### src/rtl/tetris_pkg.sv
// Shared tetris definitions: board size defaults, piece-type codes, the
// refresh FSM state encoding and the shape table used by the board,
// collision and display logic.
//
// Piece codes run alphabetically: I=1, J=2, L=3, O=4, S=5, T=6, Z=7; 0 = none.
// A shape mask has bit (r*4+c) set for the occupied cell at row r, column c
// of the 4x4 piece box. Every shape is packed into the top-left of the box.
package tetris_pkg;

  localparam int COLS_DEF = 10;
  localparam int ROWS_DEF = 20;

  localparam logic [2:0] PIECE_NONE = 3'd0;
  localparam logic [2:0] PIECE_I    = 3'd1;
  localparam logic [2:0] PIECE_J    = 3'd2;
  localparam logic [2:0] PIECE_L    = 3'd3;
  localparam logic [2:0] PIECE_O    = 3'd4;
  localparam logic [2:0] PIECE_S    = 3'd5;
  localparam logic [2:0] PIECE_T    = 3'd6;
  localparam logic [2:0] PIECE_Z    = 3'd7;

  typedef enum logic [2:0] {
    ST_IDLE,
    ST_LOCK,
    ST_SCAN,
    ST_SHIFT,
    ST_DONE
  } refresh_state_t;

  function automatic logic [15:0] shape_mask(input logic [2:0] ptype,
                                             input logic [1:0] pdir);
    logic [15:0] m;
    m = 16'h0000;
    case (ptype)
      // I, S and Z have only two distinct orientations; dir[0] selects.
      PIECE_I: m = pdir[0] ? 16'h1111 : 16'h000F;
      PIECE_O: m = 16'h0033;
      PIECE_S: m = pdir[0] ? 16'h0231 : 16'h0036;
      PIECE_Z: m = pdir[0] ? 16'h0132 : 16'h0063;
      PIECE_T: begin
        case (pdir)
          2'd0:    m = 16'h0027;
          2'd1:    m = 16'h0232;
          2'd2:    m = 16'h0072;
          default: m = 16'h0131;
        endcase
      end
      PIECE_J: begin
        case (pdir)
          2'd0:    m = 16'h0071;
          2'd1:    m = 16'h0113;
          2'd2:    m = 16'h0047;
          default: m = 16'h0322;
        endcase
      end
      PIECE_L: begin
        case (pdir)
          2'd0:    m = 16'h0074;
          2'd1:    m = 16'h0311;
          2'd2:    m = 16'h0017;
          default: m = 16'h0223;
        endcase
      end
      default: m = 16'h0000;
    endcase
    return m;
  endfunction

endpackage

### src/rtl/tetromino_shape.sv
// Combinational piece-shape lookup.
//  ptype  in  3   piece type (0 = none)
//  dir    in  2   rotation
//  mask   out 16  occupied cells of the 4x4 box, bit r*4+c
module tetromino_shape
  import tetris_pkg::*;
(
  input  logic [2:0]  ptype,
  input  logic [1:0]  dir,
  output logic [15:0] mask
);

  assign mask = shape_mask(ptype, dir);

endmodule

### src/rtl/board_refresh.sv
// Board storage plus lock/line-clear sequencer for the piece controller.
// On a one-cycle refresh pulse the falling piece is ORed into the board,
// full rows are removed bottom-up, and refresh_done pulses for one cycle.
//  clk           in   1     clock
//  rstn          in   1     async active-low reset
//  refresh       in   1     lock request (only honoured when idle)
//  x, y          in   5     piece box origin (column, row)
//  ptype         in   3     piece type 1..7, 0 = no piece ("type" is reserved)
//  dir           in   2     rotation 0..3
//  rd_row        in   5     read-port row select
//  rd_data       out  COLS  board[rd_row], 0 when rd_row >= ROWS
//  refresh_done  out  1     lock + clear complete
//  busy          out  1     not idle
//  lines         out  16    rows cleared since reset (wraps)
//  last_clear    out  3     rows cleared by the latest refresh
module board_refresh
  import tetris_pkg::*;
#(
  parameter int COLS = COLS_DEF,
  parameter int ROWS = ROWS_DEF
) (
  input  logic            clk,
  input  logic            rstn,
  input  logic            refresh,
  input  logic [4:0]      x,
  input  logic [4:0]      y,
  input  logic [2:0]      ptype,
  input  logic [1:0]      dir,
  input  logic [4:0]      rd_row,
  output logic [COLS-1:0] rd_data,
  output logic            refresh_done,
  output logic            busy,
  output logic [15:0]     lines,
  output logic [2:0]      last_clear
);

  refresh_state_t  state;
  logic [4:0]      px, py;
  logic [2:0]      pt;
  logic [1:0]      pd;
  logic [4:0]      r;
  logic [2:0]      cnt;
  logic [COLS-1:0] board [ROWS];

  logic [15:0]     mask;
  logic [COLS-1:0] lock_bits [ROWS];
  logic [ROWS-1:0] row_full;
  logic            full_r;   // board[r] full
  logic            full_up;  // board[r-1] full, i.e. the row a shift brings down

  tetromino_shape u_shape (
    .ptype (pt),
    .dir   (pd),
    .mask  (mask)
  );

  // Project the 4x4 mask onto the board. Cells landing outside the board
  // simply have no matching (i,j) and are dropped, so nothing wraps.
  always_comb begin
    for (int i = 0; i < ROWS; i++) begin
      for (int j = 0; j < COLS; j++) begin
        int dr, dc;
        dr = i - int'(py);
        dc = j - int'(px);
        lock_bits[i][j] = 1'b0;
        if (dr >= 0 && dr < 4 && dc >= 0 && dc < 4)
          lock_bits[i][j] = mask[4'(dr * 4 + dc)];
      end
    end
  end

  always_comb begin
    full_r  = 1'b0;
    full_up = 1'b0;
    for (int i = 0; i < ROWS; i++) begin
      row_full[i] = &board[i];
      if (5'(i) == r) full_r = &board[i];
    end
    for (int i = 0; i < ROWS - 1; i++)
      if (5'(i) + 5'd1 == r) full_up = &board[i];
  end

  always_comb begin
    rd_data = '0;
    for (int i = 0; i < ROWS; i++)
      if (5'(i) == rd_row) rd_data = board[i];
  end

  assign busy = (state != ST_IDLE);

  always_ff @(posedge clk or negedge rstn) begin
    if (!rstn) begin
      state        <= ST_IDLE;
      px           <= '0;
      py           <= '0;
      pt           <= PIECE_NONE;
      pd           <= '0;
      r            <= '0;
      cnt          <= '0;
      refresh_done <= 1'b0;
      lines        <= '0;
      last_clear   <= '0;
      for (int i = 0; i < ROWS; i++) board[i] <= '0;
    end else begin
      refresh_done <= 1'b0;
      case (state)
        ST_IDLE: begin
          if (refresh) begin
            px    <= x;
            py    <= y;
            pt    <= ptype;
            pd    <= dir;
            state <= ST_LOCK;
          end
        end
        ST_LOCK: begin
          for (int i = 0; i < ROWS; i++) board[i] <= board[i] | lock_bits[i];
          r     <= 5'(ROWS - 1);
          cnt   <= '0;
          state <= ST_SCAN;
        end
        ST_SCAN: begin
          if (full_r) begin
            state <= ST_SHIFT;
          end else if (r == '0) begin
            refresh_done <= 1'b1;
            state        <= ST_DONE;
          end else begin
            r <= r - 5'd1;
          end
        end
        ST_SHIFT: begin
          // Drop rows 0..r-1 down by one. The row being shifted into r is
          // examined in this same cycle, so each cleared row costs exactly
          // one extra cycle and stacked full rows stay in SHIFT.
          board[0] <= '0;
          for (int i = 1; i < ROWS; i++)
            if (5'(i) <= r) board[i] <= board[i-1];
          cnt <= cnt + 3'd1;
          if (full_up) begin
            state <= ST_SHIFT;
          end else if (r == '0) begin
            refresh_done <= 1'b1;
            state        <= ST_DONE;
          end else begin
            r     <= r - 5'd1;
            state <= ST_SCAN;
          end
        end
        ST_DONE: begin
          last_clear <= cnt;
          lines      <= lines + {13'd0, cnt};
          state      <= ST_IDLE;
        end
        default: state <= ST_IDLE;
      endcase
    end
  end

  // Row fullness of the whole board; kept for debug visibility.
  logic unused_full;
  assign unused_full = ^row_full;

endmodule

### config.mk
export PLATFORM = ihp-sg13g2
export DESIGN_NAME = board_refresh
export DESIGN_NICKNAME = d
export VERILOG_FILES = /design/src/rtl/tetris_pkg.sv /design/src/rtl/tetromino_shape.sv /design/src/rtl/board_refresh.sv
export SDC_FILE = /design/constraint.sdc
export NUM_CORES = 1
export LEC_CHECK = 0
export BUFFER_PORTS_ARGS = -buffer_cell sg13g2_buf_2
export CORE_MARGIN = 35
export CORE_UTILIZATION = 40
export DETAILED_ROUTE_END_ITERATION = 8
export MAX_ROUTING_LAYER = Metal4
export SKIP_LAST_GASP = 1
export SYNTH_ARGS = -nofsm -noshare
export SYNTH_HDL_FRONTEND = slang
export SYNTH_HIERARCHICAL = 1
export SYNTH_SLANG_ARGS = --single-unit
### constraint.sdc
create_clock -name clk -period 1.5 [get_ports clk]
set_input_delay 0.15 -clock clk [delete_from_list [all_inputs] [get_ports clk]]
set_output_delay 0.15 -clock clk [all_outputs]
set_load 0.005 [all_outputs]
# After elaboration in Yosys (flattened, before gate mapping)
# Index checks and enable logic that the tools add are counted.
[classes]
add_sub_neg = 233
bitwise = 20
n_eq_ne = 74
n_lt_le_gt_ge = 279
n_reduce_logical = 469
mux = 901
[op_table]
columns = ["cell", "n"]
rows = [
  ["4-bit by 6-bit less-than comparator with 1-bit output, second input constant", 200],
  ["4-bit adder", 200],
  ["1-bit binary-select mux with 4-bit select", 200],
  ["1-bit 2-to-1 mux", 642],
  ["1-bit logical AND", 420],
  ["10-bit 2-to-1 mux", 40],
  ["200-bit one-hot mux with 2 select lines", 1],
  ["10-bit OR", 20],
  ["10-bit AND reduction", 20],
  ["6-bit by 1-bit greater-or-equal comparator with 1-bit output, second input constant", 30],
  ["6-bit by 4-bit less-than comparator with 1-bit output, second input constant", 30],
  ["16-bit one-hot mux with 7 select lines", 1],
  ["10-bit one-hot mux with 3 select lines", 3],
  ["4-bit by 5-bit equality test with 1-bit output, first input constant", 16],
  ["4-bit by 5-bit subtractor with 6-bit output, first input constant", 10],
  ["3-bit by 5-bit subtractor with 6-bit output, first input constant", 8],
  ["2-bit inequality test, second input constant", 22],
  ["2-bit AND reduction", 21],
  ["3-bit by 5-bit equality test with 1-bit output, first input constant", 8],
  ["5-bit equality test, first input constant", 8],
  ["4-bit by 5-bit less-or-equal comparator with 1-bit output, first input constant", 8],
  ["1-bit by 5-bit subtractor with 6-bit output, first input constant", 4],
  ["2-bit by 5-bit subtractor with 6-bit output, first input constant", 4],
  ["5-bit by 5-bit subtractor with 6-bit output, first input constant", 4],
  ["29 further kinds", 56],
]
[word_totals]
in_bits = 23
output_inout_bits = 31
ff_bits = 246

# Logic depth before layout (Yosys ltp)
# Gate-level depths: netlist of the first run.
[logic_depth]
depth_word = 23
ltp_mapped = 14

# By module
# The synthesis of the first run kept the hierarchy.
[by_module_without_submodules]
columns = ["module", "seq_area_each_um2", "area_per_inst_um2", "instances", "cells_per_inst"]
rows = [
  ["board_refresh", 12051.2, 29153.3, 1, 2052],
  ["tetromino_shape", 0.0, 616.9, 1, 57],
]

# Least setup slack after synthesis of the first run
# No wires, ideal clock.
[synth_path]
path_type = "reg-to-reg"
startpoint = "register pt[2]"
endpoint = "register board[187] (netlist name)"
path_buffers = 2
t_required_ns = 1.372
arrival_ns = 1.565
path_stages_with_launch = 15
setup_slack_ns = -0.193
period_less_slack_ns = 1.693
cell_sequence = "dfrbpq_1 -> buf_16 -> nor2_1 -> a22oi_1 -> a21oi_1 -> a221oi_1 -> mux4_1 -> mux2_1 -> mux2_1 -> nand3_1 -> buf_2 -> nor3_1 -> or3_1 -> o21ai_1 -> a22oi_1"
[synth_between]
elab_chain_len = 8
[synth_rtl]
columns = ["element", "line", "source"]
rows = [
  ["start: declaration", "board_refresh.sv:39", "logic [2:0] pt;"],
  ["start signal: assignment", "board_refresh.sv:111", "pt <= ptype;"],
  ["3-bit by 2-bit equality test with 1-bit output (tied with other cells)", "tetris_pkg.sv:34", "case (ptype)"],
  ["16-bit one-hot mux with 7 select lines (*)", "tetris_pkg.sv:34", ""],
  ["named net mask[0]", "board_refresh.sv:45", "logic [15:0] mask;"],
  ["1-bit binary-select mux with 4-bit select (*)", "board_refresh.sv:67", "lock_bits[i][j] = mask[4'(dr * 4 + dc)];"],
  ["1-bit 2-to-1 mux (implied by the code) (*) (2 in a row)", "board_refresh.sv:67", ""],
  ["1-bit 2-to-1 mux (*)", "board_refresh.sv:66", "if (dr >= 0 && dr < 4 && dc >= 0 && dc < 4)"],
  ["10-bit OR (*)", "board_refresh.sv:117", "for (int i = 0; i < ROWS; i++) board[i] <= board[i] | lock_bits[i];"],
  ["200-bit one-hot mux with 2 select lines (*)", "board_refresh.sv:106", "case (state)"],
  ["end signal: indexed assignment", "board_refresh.sv:138", "if (5'(i) <= r) board[i] <= board[i-1];"],
  ["end: declaration", "board_refresh.sv:43", "logic [COLS-1:0] board [ROWS];"],
]
# The timed path passes the listed nets; every way through them passes the cells marked *. The select of a mux whose other input is x is not followed.
# A chain may end at the register's enable or synchronous reset.

# Worst setup path after layout of the first run
[layout_path]
startpoint = "register pd[1]"
endpoint = "register board[67] (netlist name)"
[layout_between]
elab_chain_len = 9
[layout_rtl]
columns = ["element", "line", "source"]
rows = [
  ["start: declaration", "board_refresh.sv:40", "logic [1:0] pd;"],
  ["start signal: assignment", "board_refresh.sv:112", "pd <= dir;"],
  ["2-bit equality test (tied with other cells)", "tetris_pkg.sv:41, tetris_pkg.sv:49, tetris_pkg.sv:57", ""],
  ["10-bit one-hot mux with 3 select lines (on tied branches)", "tetris_pkg.sv:57, tetris_pkg.sv:41, tetris_pkg.sv:49", ""],
  ["16-bit one-hot mux with 7 select lines (*)", "tetris_pkg.sv:34", ""],
  ["named net mask[6]", "board_refresh.sv:45", ""],
  ["1-bit binary-select mux with 4-bit select (*)", "board_refresh.sv:67", ""],
  ["1-bit 2-to-1 mux (implied by the code) (*) (2 in a row)", "board_refresh.sv:67", ""],
  ["1-bit 2-to-1 mux (*)", "board_refresh.sv:66", ""],
  ["10-bit OR (*)", "board_refresh.sv:117", ""],
  ["200-bit one-hot mux with 2 select lines (*)", "board_refresh.sv:106", ""],
]
# Marks and branches as above.

==> results of run 1 <==
## flip-flops by register name (all words and copies together) (netlist names)
name,flops
pd,2
cnt,3
lines,16
refresh_done,1
px,5
pt,3
py,5
r,5
last_clear,3
state,3
board,200
## stage by stage
step | setup TNS, ns | hold WS [ns] | power (uW) | util (%)
floorplan | -3.60 | 0.247 | 23800 | -
global placement | -58.27 | 0.274 | 31500 | 47.7
detailed placement | -71.89 | 0.279 | 31800 | 47.7
CTS | -67.08 | 0.000546 | 39200 | 52.1
global route | -102.37 | 0.000528 | 43200 | 54.0
finish | -81.82 | 0.0431 | 42000 | 54.0
## kinds of logic after synthesis
kind of cell | Yosys count
AND/OR/NAND/NOR | 893
other | 1
buffers and inverters | 282
multiplexers | 74
AO/OA/AOI/OAI | 574
XOR/XNOR | 39
flip-flops | 246
## power by group
part	total, uW	switching (uW)	internal [uW]
Combinational	22900	12800	10100
Sequential	13600	1270	12300
Clock	5600	2060	3540
Total	42000	16100	26000
## placed cells by master, fill, tap and decap left out, drive strengths merged
cell type and instances:
nand4 85, dfrbpq 246, and3 5, nand2b 51
a221oi 10, nor3 65, and4 6, nor4 15
tielo 6, a21oi 202, nand3b 5, and2 18
or2 18, a22oi 109, xnor2 20, a21o 15
xor2 19, dlygate4sd3 14, nand2 151, mux4 10
or3 5, nor2 411, nand3 40, nor2b 17
inv 46, buf 943, mux2 64, o21ai 238
or4 1
## metal layers
metal	routed length [um]	share of wire [%]	track usage, %
Metal2	44800	41	26.9
Metal3	49400	45	19.0
Metal4	14500	13	0.817
Metal5	0	0	-
## layout make-up
cell class                 instances  share of cell area [%]
clock buffer                      41                    4.21
clock inverter                     1                  0.0184
inverter                          45                   0.720
multi-input combinational       1580                    40.4
sequential                       246                    30.6
tie                                6                   0.110
timing repair buffer             916                    24.0
## path summary, 6_finish.rpt
kind | to | slack, ns | from | cells after the start
min | pt[0]$_DFFE_PN0P_ | 0.04 | ptype[0] | 2
max reg2reg | board[67]$_DFFE_PN0P_ | -0.51 | pd[1]$_DFFE_PN0P_ | 14
min reg2reg | lines[15]$_DFFE_PN0P_ | 0.28 | lines[15]$_DFFE_PN0P_ | 1
min in group asynchronous | board[153]$_DFFE_PN0P_ | 0.20 | rstn | 2
max | board[67]$_DFFE_PN0P_ | -0.51 | pd[1]$_DFFE_PN0P_ | 14
max in group asynchronous | board[196]$_DFFE_PN0P_ | 0.79 | rstn | 4
## repair_timing
action / in CTS / in global routing
setup buffers: 81 / 57
hold buffers: 3 / 11
hold endpoints to repair: 3 / 11
pin swaps: 223 / 189
resized for setup: 199 / 207
endpoints found under the setup margin: 219 / 222
==> qor.yml, run 1 <==
final_layout:
  regArea_mm2: 0.0121
  instances_no_fill: 2835
  stdcell_area_mm2: 0.0395
  final_nets: 2858
  drive_gt1_share_pct: 23.8
  multi_input_comb_area_mm2: 0.0160
  synthToLayoutAreaGrowth_pct: 32.8
  nFillCells: 4104
  antenna_cells: 0
clocking:
  clock_latency_ns: 0.32
  cts.path.max_buffers: 3
  cts_tree: "built"
  htreeDepth: 3
  cts-root-buf: "buf_8"
  cts_buffers: 40
  clk_pin_slew_ns: 0.02
  clock_sinks: 246
timing:
  setup_viol: 218
  fmax_mhz: 498
  slew_viol_final: 0
  worstMarginPinSlew_ns: 0.425
  rsz0062_at_grt: "true"
  post-route-min-period_ns: 2.01
  setup_slack_ns: -0.510
  drv_fanout: 0
  skew_ns: 0.0162
  period_share_pct: 134
  relSlewSlack_pct: 83.1
  hold_viol: 0
logic_synthesis:
  synthFlopType: "dfrbpq_1"
  synth_comb_area_leader: "simple AND/OR/NAND/NOR gates"
  ys_top_cells_by_area: "dfrbpq_1 40%, nor2_1 9.8%, o21ai_1 7.3%, a21oi_1 6.0%, a22oi_1 4.0%"
  yosys.area.top_type: "dfrbpq_1"
  ys_ff_latch: 246
  yosysMostFrequentCell: "nor2_1"
  yosysWarnings: 4
  avgSynthCellArea_um2: 14.1
  ys_top_cells_by_count: "401 x nor2_1, 246 x dfrbpq_1, 238 x o21ai_1"
  yosysTopAreaCellShare_pct: 40.5
  synth_cells: 2109
  synthesis.area_mm2: 0.0298
  synth-simple-area-share_pct: 25.3
  ys_types: 43
  ys_seq_area_share_pct: 40.5
  synth_mux_area_share_pct: 5.20
  synth-xor-area-share_pct: 1.90
  synth_compound_area_share_pct: 18.6
floorplan:
  num_io_pins: 54
  floorplan.die.height_um: 343
  tapCellCount: 0
  design.core.area_mm2: 0.0732
  die_area_mm2: 0.118
  start_util_pct: 40.7
  fp.dieW_um: 343
  rows: 71
detailed_routing:
  drc: 0
  final_antenna_net_count: 0
  routed_wl_um: 109000
  via_per_inst: 7.14
  post_drt_wl_per_cell_um: 38.4
  vias: 20200
  first_pass_iters: 5
  drt_iter0_drc: 2458
grt:
  grt.overflow.total: 0
  antenna_found_initial: 0
  grt_max_degree: 9
  grt_use_total_pct: 15.8
  grt_pass1_wl_um: 152000
  grt_pass1_vias: 18400
placement:
  dp_hpwl_um: 87000
  place_area_mm2: 0.0349
  gp_congestion: 0.889
  dp_slack_ns: -0.485
  io_buffers: 53
  placed_cells: 2682
setup_path:
  cpPeakStageDelay_ns: 0.23
  critPathTopFamily: "buffers and inverters"
  cp-start-kind: "flop"
  path_cells: "buf_2 -> nor3_2 -> buf_1 -> nor4_2 -> buf_2 -> buf_1 -> mux4_1 -> mux2_1 -> mux2_1 -> nand3_1 -> buf_8 -> o21ai_1 -> a21oi_1 -> nor2_1"
  path_class: "flop to flop"
  cp_data_required_time_ns: 1.68
  cp.arrival_ns: 2.19
  cp_max_fo: 6
  slowest_stage: "o21ai_1"
  end_kind: "flop"
  cp_num_buf_inv: 5
run:
  cap_violations: 0
run_status:
  violations: "negative setup slack"
  run_status: "finished, violations left"
power:
  power_density_mw_per_mm2: 1060
  p_leak_uw: 2.39
  peakVddDrop_mv: 43.9
worst_hold_path:
  hold_class: "primary input to flop"
No activity file was read; power rests on OpenSTA's default activity.
==> inputs of run 2 (changes only) <==
CTS_BUF_LIST = sg13g2_buf_4   (was unset)
==> qor.yml, run 2 (synthesized netlist as in run 1, its figures left out) <==
final_layout:
  final_nets: 2853  # was 2858
  antenna_cells: 0  # unchanged
  instances_no_fill: 2867  # was 2835
  layout_commonest_cell: "buf_1"  # unchanged
  drive_gt1_share_pct: 23.9  # was 23.8%
  largest_register_ffs: 200  # unchanged
  final_cell_mix: "500 x buf_1, 355 x nor2_1, 238 x o21ai_1"  # was 515 x buf_1, 344 x nor2_1, 238 x o21ai_1
  largest_register: "board"  # unchanged
  reg_top3: "board: 200 flops, lines: 16 flops"  # unchanged
  synthToLayoutAreaGrowth_pct: 29.5  # was 32.8%
detailed_routing:
  via_per_inst: 6.98  # was 7.14
  routed_wl_um: 107000  # was 109000 um
  first_pass_iters: 5  # unchanged
  drc: 0  # unchanged
  vias: 20000  # was 20200
  post_drt_wl_per_cell_um: 37.4  # was 38.4 um
  final_antenna_net_count: 0  # unchanged
  drt_iter0_drc: 2238  # was 2458
clocking:
  cts_buffers: 54  # was 40
  clk_pin_slew_ns: 0.05  # was 0.02 ns
  htreeDepth: 3  # unchanged
  cts-root-buf: "buf_4"  # was buf_8
  clock_sinks: 246  # unchanged
  cts_tree: "built"  # unchanged
  cts.path.max_buffers: 3  # unchanged
  clock_latency_ns: 0.45  # was 0.32 ns
power:
  peakVddDrop_mv: 29.5  # was 43.9 mV
  power_density_mw_per_mm2: 1020  # was 1060 mW/mm^2
  p_leak_uw: 2.41  # was 2.39 uW
grt:
  grt_use_total_pct: 15.5  # was 15.8%
  antenna_found_initial: 0  # unchanged
  grt_pass1_vias: 18500  # was 18400
  grt.overflow.total: 0  # unchanged
  grt_pass1_wl_um: 149000  # was 152000 um
  grt_max_degree: 9  # unchanged
timing:
  setup_slack_ns: -0.495  # was -0.510 ns
  hold_viol: 0  # unchanged
  skew_ns: 0.0403  # was 0.0162 ns
  relSlewSlack_pct: 82.8  # was 83.1%
  drv_fanout: 0  # unchanged
  setup_viol: 219  # was 218
  post-route-min-period_ns: 1.99  # was 2.01 ns
  whs_ns: 0.0649  # was 0.0431 ns
  rsz0062_at_grt: "true"  # unchanged
  worstMarginPinSlew_ns: 0.432  # was 0.425 ns
  period_share_pct: 133  # was 134%
  slew_viol_final: 0  # unchanged
  fmax_mhz: 501  # was 498 MHz
setup_path:
  cp.arrival_ns: 2.31  # was 2.19 ns
  cp_max_fo: 8  # was 6
  cp_data_required_time_ns: 1.81  # was 1.68 ns
  end_kind: "flop"  # unchanged
  path_class: "flop to flop"  # unchanged
  cp-start-kind: "flop"  # unchanged
floorplan:
  fp.dieW_um: 343  # unchanged
  rows: 71  # unchanged
  floorplan.die.height_um: 343  # unchanged
  num_io_pins: 54  # unchanged
  die_area_mm2: 0.118  # unchanged
  start_util_pct: 40.7  # unchanged
  design.core.area_mm2: 0.0732  # unchanged
  tapCellCount: 0  # unchanged
placement:
  dp_slack_ns: -0.485  # unchanged
  gp_congestion: 0.889  # unchanged
  placed_cells: 2682  # unchanged
  io_buffers: 53  # unchanged
  dp_hpwl_um: 87000  # unchanged
worst_hold_path:
  hold_class: "primary input to async pin"  # was primary input to flop
run_status:
  violations: "negative setup slack"  # unchanged
  run_status: "finished, violations left"  # unchanged
run:
  cap_violations: 0  # unchanged
## run 2: changes by cell type in the layout (fill, tap and decap cells not counted), moves of 8 or more
cell	change
buf_4	+58
buf_8	-15
nor2_2	-11
inv_4	+8
inv_2	+9
inv_1	+19
buf_16	-34
buf_1	-15
nor2_1	+11
## run 2: final timing paths
| path | from | endpoint | slack (ns) | cells after the start |
|---|---|---|---|---|
| setup / recovery | pd[0]$_DFFE_PN0P_ | board[1]$_DFFE_PN0P_ | -0.49 | 12 |
| hold / removal | rstn | board[132]$_DFFE_PN0P_ | 0.06 | 2 |
| min in group clk | refresh | state[0]$_DFFE_PN0P_ | 0.16 | 4 |
| hold reg to reg | lines[15]$_DFFE_PN0P_ | lines[15]$_DFFE_PN0P_ | 0.29 | 1 |
| max in group asynchronous | rstn | board[182]$_DFFE_PN0P_ | 0.95 | 4 |
| setup reg to reg | pd[0]$_DFFE_PN0P_ | board[1]$_DFFE_PN0P_ | -0.49 | 12 |
## run 2: report_power, final
group	switching, uW	internal (uW)	total [uW]
sequential	1220	12300	13500
clock	1850	1520	3370
combinational	12600	9960	22600
total	15700	23800	39500
## run 2: repair_timing
item | CTS | global route
pin swaps | 57 | 242
endpoints found under the hold margin | 15 | 0
setup endpoints to repair | 219 | 222
hold buffers | 15 | 0
resized for setup | 43 | 323
setup buffers | 34 | 69
## run 2: layout make-up
class,count,area (um^2)
Fill cell,4233,34600
Multi-Input combinational cell,1580,15900
Sequential cell,246,12100
Timing Repair Buffer,897,9190
Clock buffer,57,827
Inverter,45,270
Clock inverter,36,259
Tie cell,6,43.5
## run 2: stage by stage
stage	TNS, ns	area, um^2	util, %	power [uW]
CTS	-72.56	36700	50.2	36000
global route	-106.90	38600	52.7	40700
global placement	-58.27	34900	47.7	31500
floorplan	-3.60	29900	-	23800
detailed placement	-71.89	34900	47.7	31800
finish	-82.35	38600	52.7	39500
## run 2: worst max-delay path, stage by stage (launching register included)
cell and delay, ns:
dfrbpq_2 0.25, buf_1 0.19, xor2_1 0.12, o21ai_1 0.17, mux4_1 0.25, buf_1 0.10
mux4_1 0.25, buf_2 0.12, nand2_2 0.07, buf_8 0.11, o21ai_1 0.10, a21oi_1 0.09
nor2_1 0.06
## run 2: per-layer routing
metal | routed length (um) | vias to the layer above | track usage (%)
Metal1 | - | 8978 | -
Metal2 | 43200 | 9257 | 25.6
Metal3 | 49000 | 1772 | 18.9
Metal4 | 15100 | 0 | 1.32
Metal5 | 0 | - | -
==> inputs of run 3 (changes only) <==
SYNTH_HIERARCHICAL = unset   (was 1)
TNS_END_PERCENT = 20   (was unset)
==> qor.yml, run 3 <==
setup_path:
  cp_data_required_time_ns: 1.77  # was 1.81 ns
  reg2reg_from: "pd[0]$_DFFE_PN0P_"  # unchanged
  cp_max_fo: 7  # was 8
  rrSetupSlack_ns: -0.41  # was -0.49 ns
  end_kind: "flop"  # unchanged
  path_class: "flop to flop"  # unchanged
  crit_start: "pd[0]$_DFFE_PN0P_"  # unchanged
  cpPeakStageDelay_ns: 0.24  # was 0.25 ns
  path_cells: "buf_8 -> nor2b_2 -> buf_1 -> a22oi_1 -> a21o_2 -> nand4_1 -> buf_2 -> and3_2 -> or2_1 -> buf_1 -> nand3_1 -> buf_4 -> nand4_1 -> a22oi_1"  # was buf_1 -> xor2_1 -> o21ai_1 -> mux4_1 -> buf_1 -> mux4_1 -> buf_2 -> nand2_2 -> buf_8 -> o21ai_1 -> a21oi_1 -> nor2_1
  cp_num_buf_inv: 5  # was 4
  slowest_stage: "dfrbpq_2"  # unchanged
  cp.arrival_ns: 2.19  # was 2.31 ns
  cp-start-kind: "flop"  # unchanged
  critPathTopFamily: "simple AND/OR/NAND/NOR gates"  # was buffers and inverters
run_status:
  run_status: "finished, violations left"  # unchanged
  violations: "negative setup slack"  # unchanged
timing:
  relSlewSlack_pct: 85.0  # was 82.8%
  slew_viol_final: 0  # unchanged
  fmax_mhz: 523  # was 501 MHz
  period_share_pct: 128  # was 133%
  setup_slack_ns: -0.414  # was -0.495 ns
  worstMarginPinSlew_ns: 0.375  # was 0.432 ns
  setup_viol: 222  # was 219
  hold_viol: 0  # unchanged
  rsz0062_at_grt: "true"  # unchanged
  whs_ns: 0.0738  # was 0.0649 ns
  drv_fanout: 0  # unchanged
  skew_ns: 0.0395  # was 0.0403 ns
  post-route-min-period_ns: 1.91  # was 1.99 ns
final_layout:
  reg_top3: "board: 200 flops, lines: 16 flops"  # unchanged
  drive_gt1_share_pct: 19.0  # was 23.9%
  instances_no_fill: 2775  # was 2867
  largest_register: "board"  # unchanged
  postLayoutCoreUtil_pct: 52.8  # was 52.7%
  stdcell_area_mm2: 0.0378  # was 0.0386 mm^2
  synthToLayoutAreaGrowth_pct: 28.6  # was 29.5%
  layout_commonest_cell: "buf_1"  # unchanged
  final_nets: 2771  # was 2853
  antenna_cells: 0  # unchanged
  largest_register_ffs: 200  # unchanged
  final_cell_mix: "604 x buf_1, 238 x dfrbpq_1, 195 x nor2_1"  # was 500 x buf_1, 355 x nor2_1, 238 x o21ai_1
logic_synthesis:
  ys_top_cells_by_area: "dfrbpq_1 41%, a21oi_1 6.0%, a22oi_1 5.1%, nor2_1 5.0%, mux2_1 4.3%"  # was dfrbpq_1 40%, nor2_1 9.8%, o21ai_1 7.3%, a21oi_1 6.0%, a22oi_1 4.0%
  synthesis.area_mm2: 0.0294  # was 0.0298 mm^2
  ys_ff_latch: 246  # unchanged
  yosysTopAreaCellShare_pct: 41.0  # was 40.5%
  ys_top_cells_by_count: "246 x dfrbpq_1, 203 x nor2_1, 196 x a21oi_1"  # was 401 x nor2_1, 246 x dfrbpq_1, 238 x o21ai_1
  synth_cells: 1980  # was 2109
  synthFlopType: "dfrbpq_1"  # unchanged
  syn_nets: 2003
  yosysMostFrequentCell: "dfrbpq_1"  # was nor2_1
  yosysWarnings: 1  # was 4
  ys_types: 41  # was 43
  yosys.area.top_type: "dfrbpq_1"  # unchanged
  avgSynthCellArea_um2: 14.9  # was 14.1 um^2
  ys_seq_area_share_pct: 41.0  # was 40.5%
power:
  finalPower_uw: 38700  # was 39500 uW
  power_density_mw_per_mm2: 1020  # about the same
  peakVddDrop_mv: 18.7  # was 29.5 mV
  p_leak_uw: 2.35  # was 2.41 uW
placement:
  gp_congestion: 0.912  # was 0.889
  dp_hpwl_um: 85000  # was 87000 um
  place_area_mm2: 0.0351  # was 0.0349 mm^2
  placed_cells: 2602  # was 2682
  io_buffers: 53  # unchanged
run:
  cap_violations: 0  # unchanged
grt:
  grt_pass1_wl_um: 151000  # was 149000 um
  grt_use_total_pct: 15.8  # was 15.5%
  grt.overflow.total: 0  # unchanged
  grt_max_degree: 9  # unchanged
  grt_pass1_vias: 18200  # was 18500
  antenna_found_initial: 0  # unchanged
detailed_routing:
  vias: 19700  # was 20000
  post_drt_wl_per_cell_um: 38.3  # was 37.4 um
  drc: 0  # unchanged
  routed_wl_um: 106000  # was 107000 um
  wl_metal4_um: 13900  # was 15100 um
  dr_wl_metal3_um: 47100  # was 49000 um
  wl_metal2_um: 45100  # was 43200 um
  drt_iter0_drc: 2442  # was 2238
  first_pass_iters: 9  # was 5
  via_per_inst: 7.10  # was 6.98
  final_antenna_net_count: 0  # unchanged
clocking:
  htreeDepth: 3  # unchanged
  cts_buffers: 55  # was 54
  clock_latency_ns: 0.45  # about the same
  cts-root-buf: "buf_4"  # unchanged
  cts_tree: "built"  # unchanged
  clk_pin_slew_ns: 0.05  # about the same
  cts.path.max_buffers: 3  # unchanged
  clock_sinks: 246  # unchanged
floorplan:
  num_io_pins: 54  # unchanged
  start_util_pct: 41.1  # was 40.7%
  fp.dieW_um: 341  # was 343 um
  floorplan.die.height_um: 341  # was 343 um
  design.core.area_mm2: 0.0716  # was 0.0732 mm^2
  die_area_mm2: 0.116  # was 0.118 mm^2
  tapCellCount: 0  # unchanged
  rows: 70  # was 71
worst_hold_path:
  hold_class: "primary input to flop"  # was primary input to async pin
  min_from: "refresh"
==> run 3: worst paths after layout <==
| check | endpoint | cells after the start |
|---|---|---|
| worst max-delay path | board[54]$_DFFE_PN0P_ | 14 |
| worst min-delay path | state[0]$_DFFE_PN0P_ | 4 |
| worst max register to register | board[54]$_DFFE_PN0P_ | 14 |
| worst min register to register | lines[15]$_DFFE_PN0P_ | 1 |
| max in group asynchronous | r[4]$_DFFE_PN0P_ | 5 |
| min in group asynchronous | board[94]$_DFFE_PN0P_ | 2 |
==> run 3: what timing repair did <==
action	4_1_cts	5_1_grt
gates resized for setup	79	54
endpoints found under the setup margin	222	225
hold endpoints to repair	15	0
pin swaps	92	65
hold buffers	15	0
setup buffers	48	30
==> run 3: cells by family after synthesis <==
family	count (synthesis)	synth area share [%]
buffers and inverters	294	9.20
multiplexers	74	4.84
AND/OR/NAND/NOR	767	23.4
flip-flops	246	41.0
AO/OA/AOI/OAI	560	19.6
XOR/XNOR	39	1.93
==> run 3: power breakdown <==
group          switching [uW]  internal, uW  total, uW
clock network            1820          1470       3290
logic                   12400          9500      21900
registers                1080         12400      13500
total                   15300         23300      38700
==> run 3: metal layers <==
metal / GRT usage, % / up-vias / part of all wire [%]
Metal3: 18.3 / 1714 / 44
Metal5: - / - / 0
Metal2: 27.1 / 9214 / 43
Metal1: - / 8788 / -
Metal4: 1.30 / 0 / 13
==> run 3: final cells by class <==
| type | count | area [um^2] |
|---|---|---|
| repair buffers | 933 | 9230 |
| clock inverters | 27 | 178 |
| fillers | 4084 | 33800 |
| clock buffers | 57 | 827 |
| flip-flops and latches | 246 | 12100 |
| multi-input cells | 1440 | 15100 |
| inverters | 72 | 403 |
==> run 3: stage by stage <==
stage | setup slack, ns | setup TNS (ns)
after global routing | -0.521 | -88.24
after floorplan | -0.212 | -7.60
after global placement | -0.360 | -48.22
final | -0.414 | -66.26
after detailed placement | -0.438 | -62.41
after CTS | -0.365 | -57.48
==> run 3: tightest hold or removal path: cells and delay by family <==
kind / cells / cell delay [ns]
buffers and inverters: 2 / 0.20
and+or+nand+nor: 1 / 0.06
AOI/OAI and AO/OA: 1 / 0.06
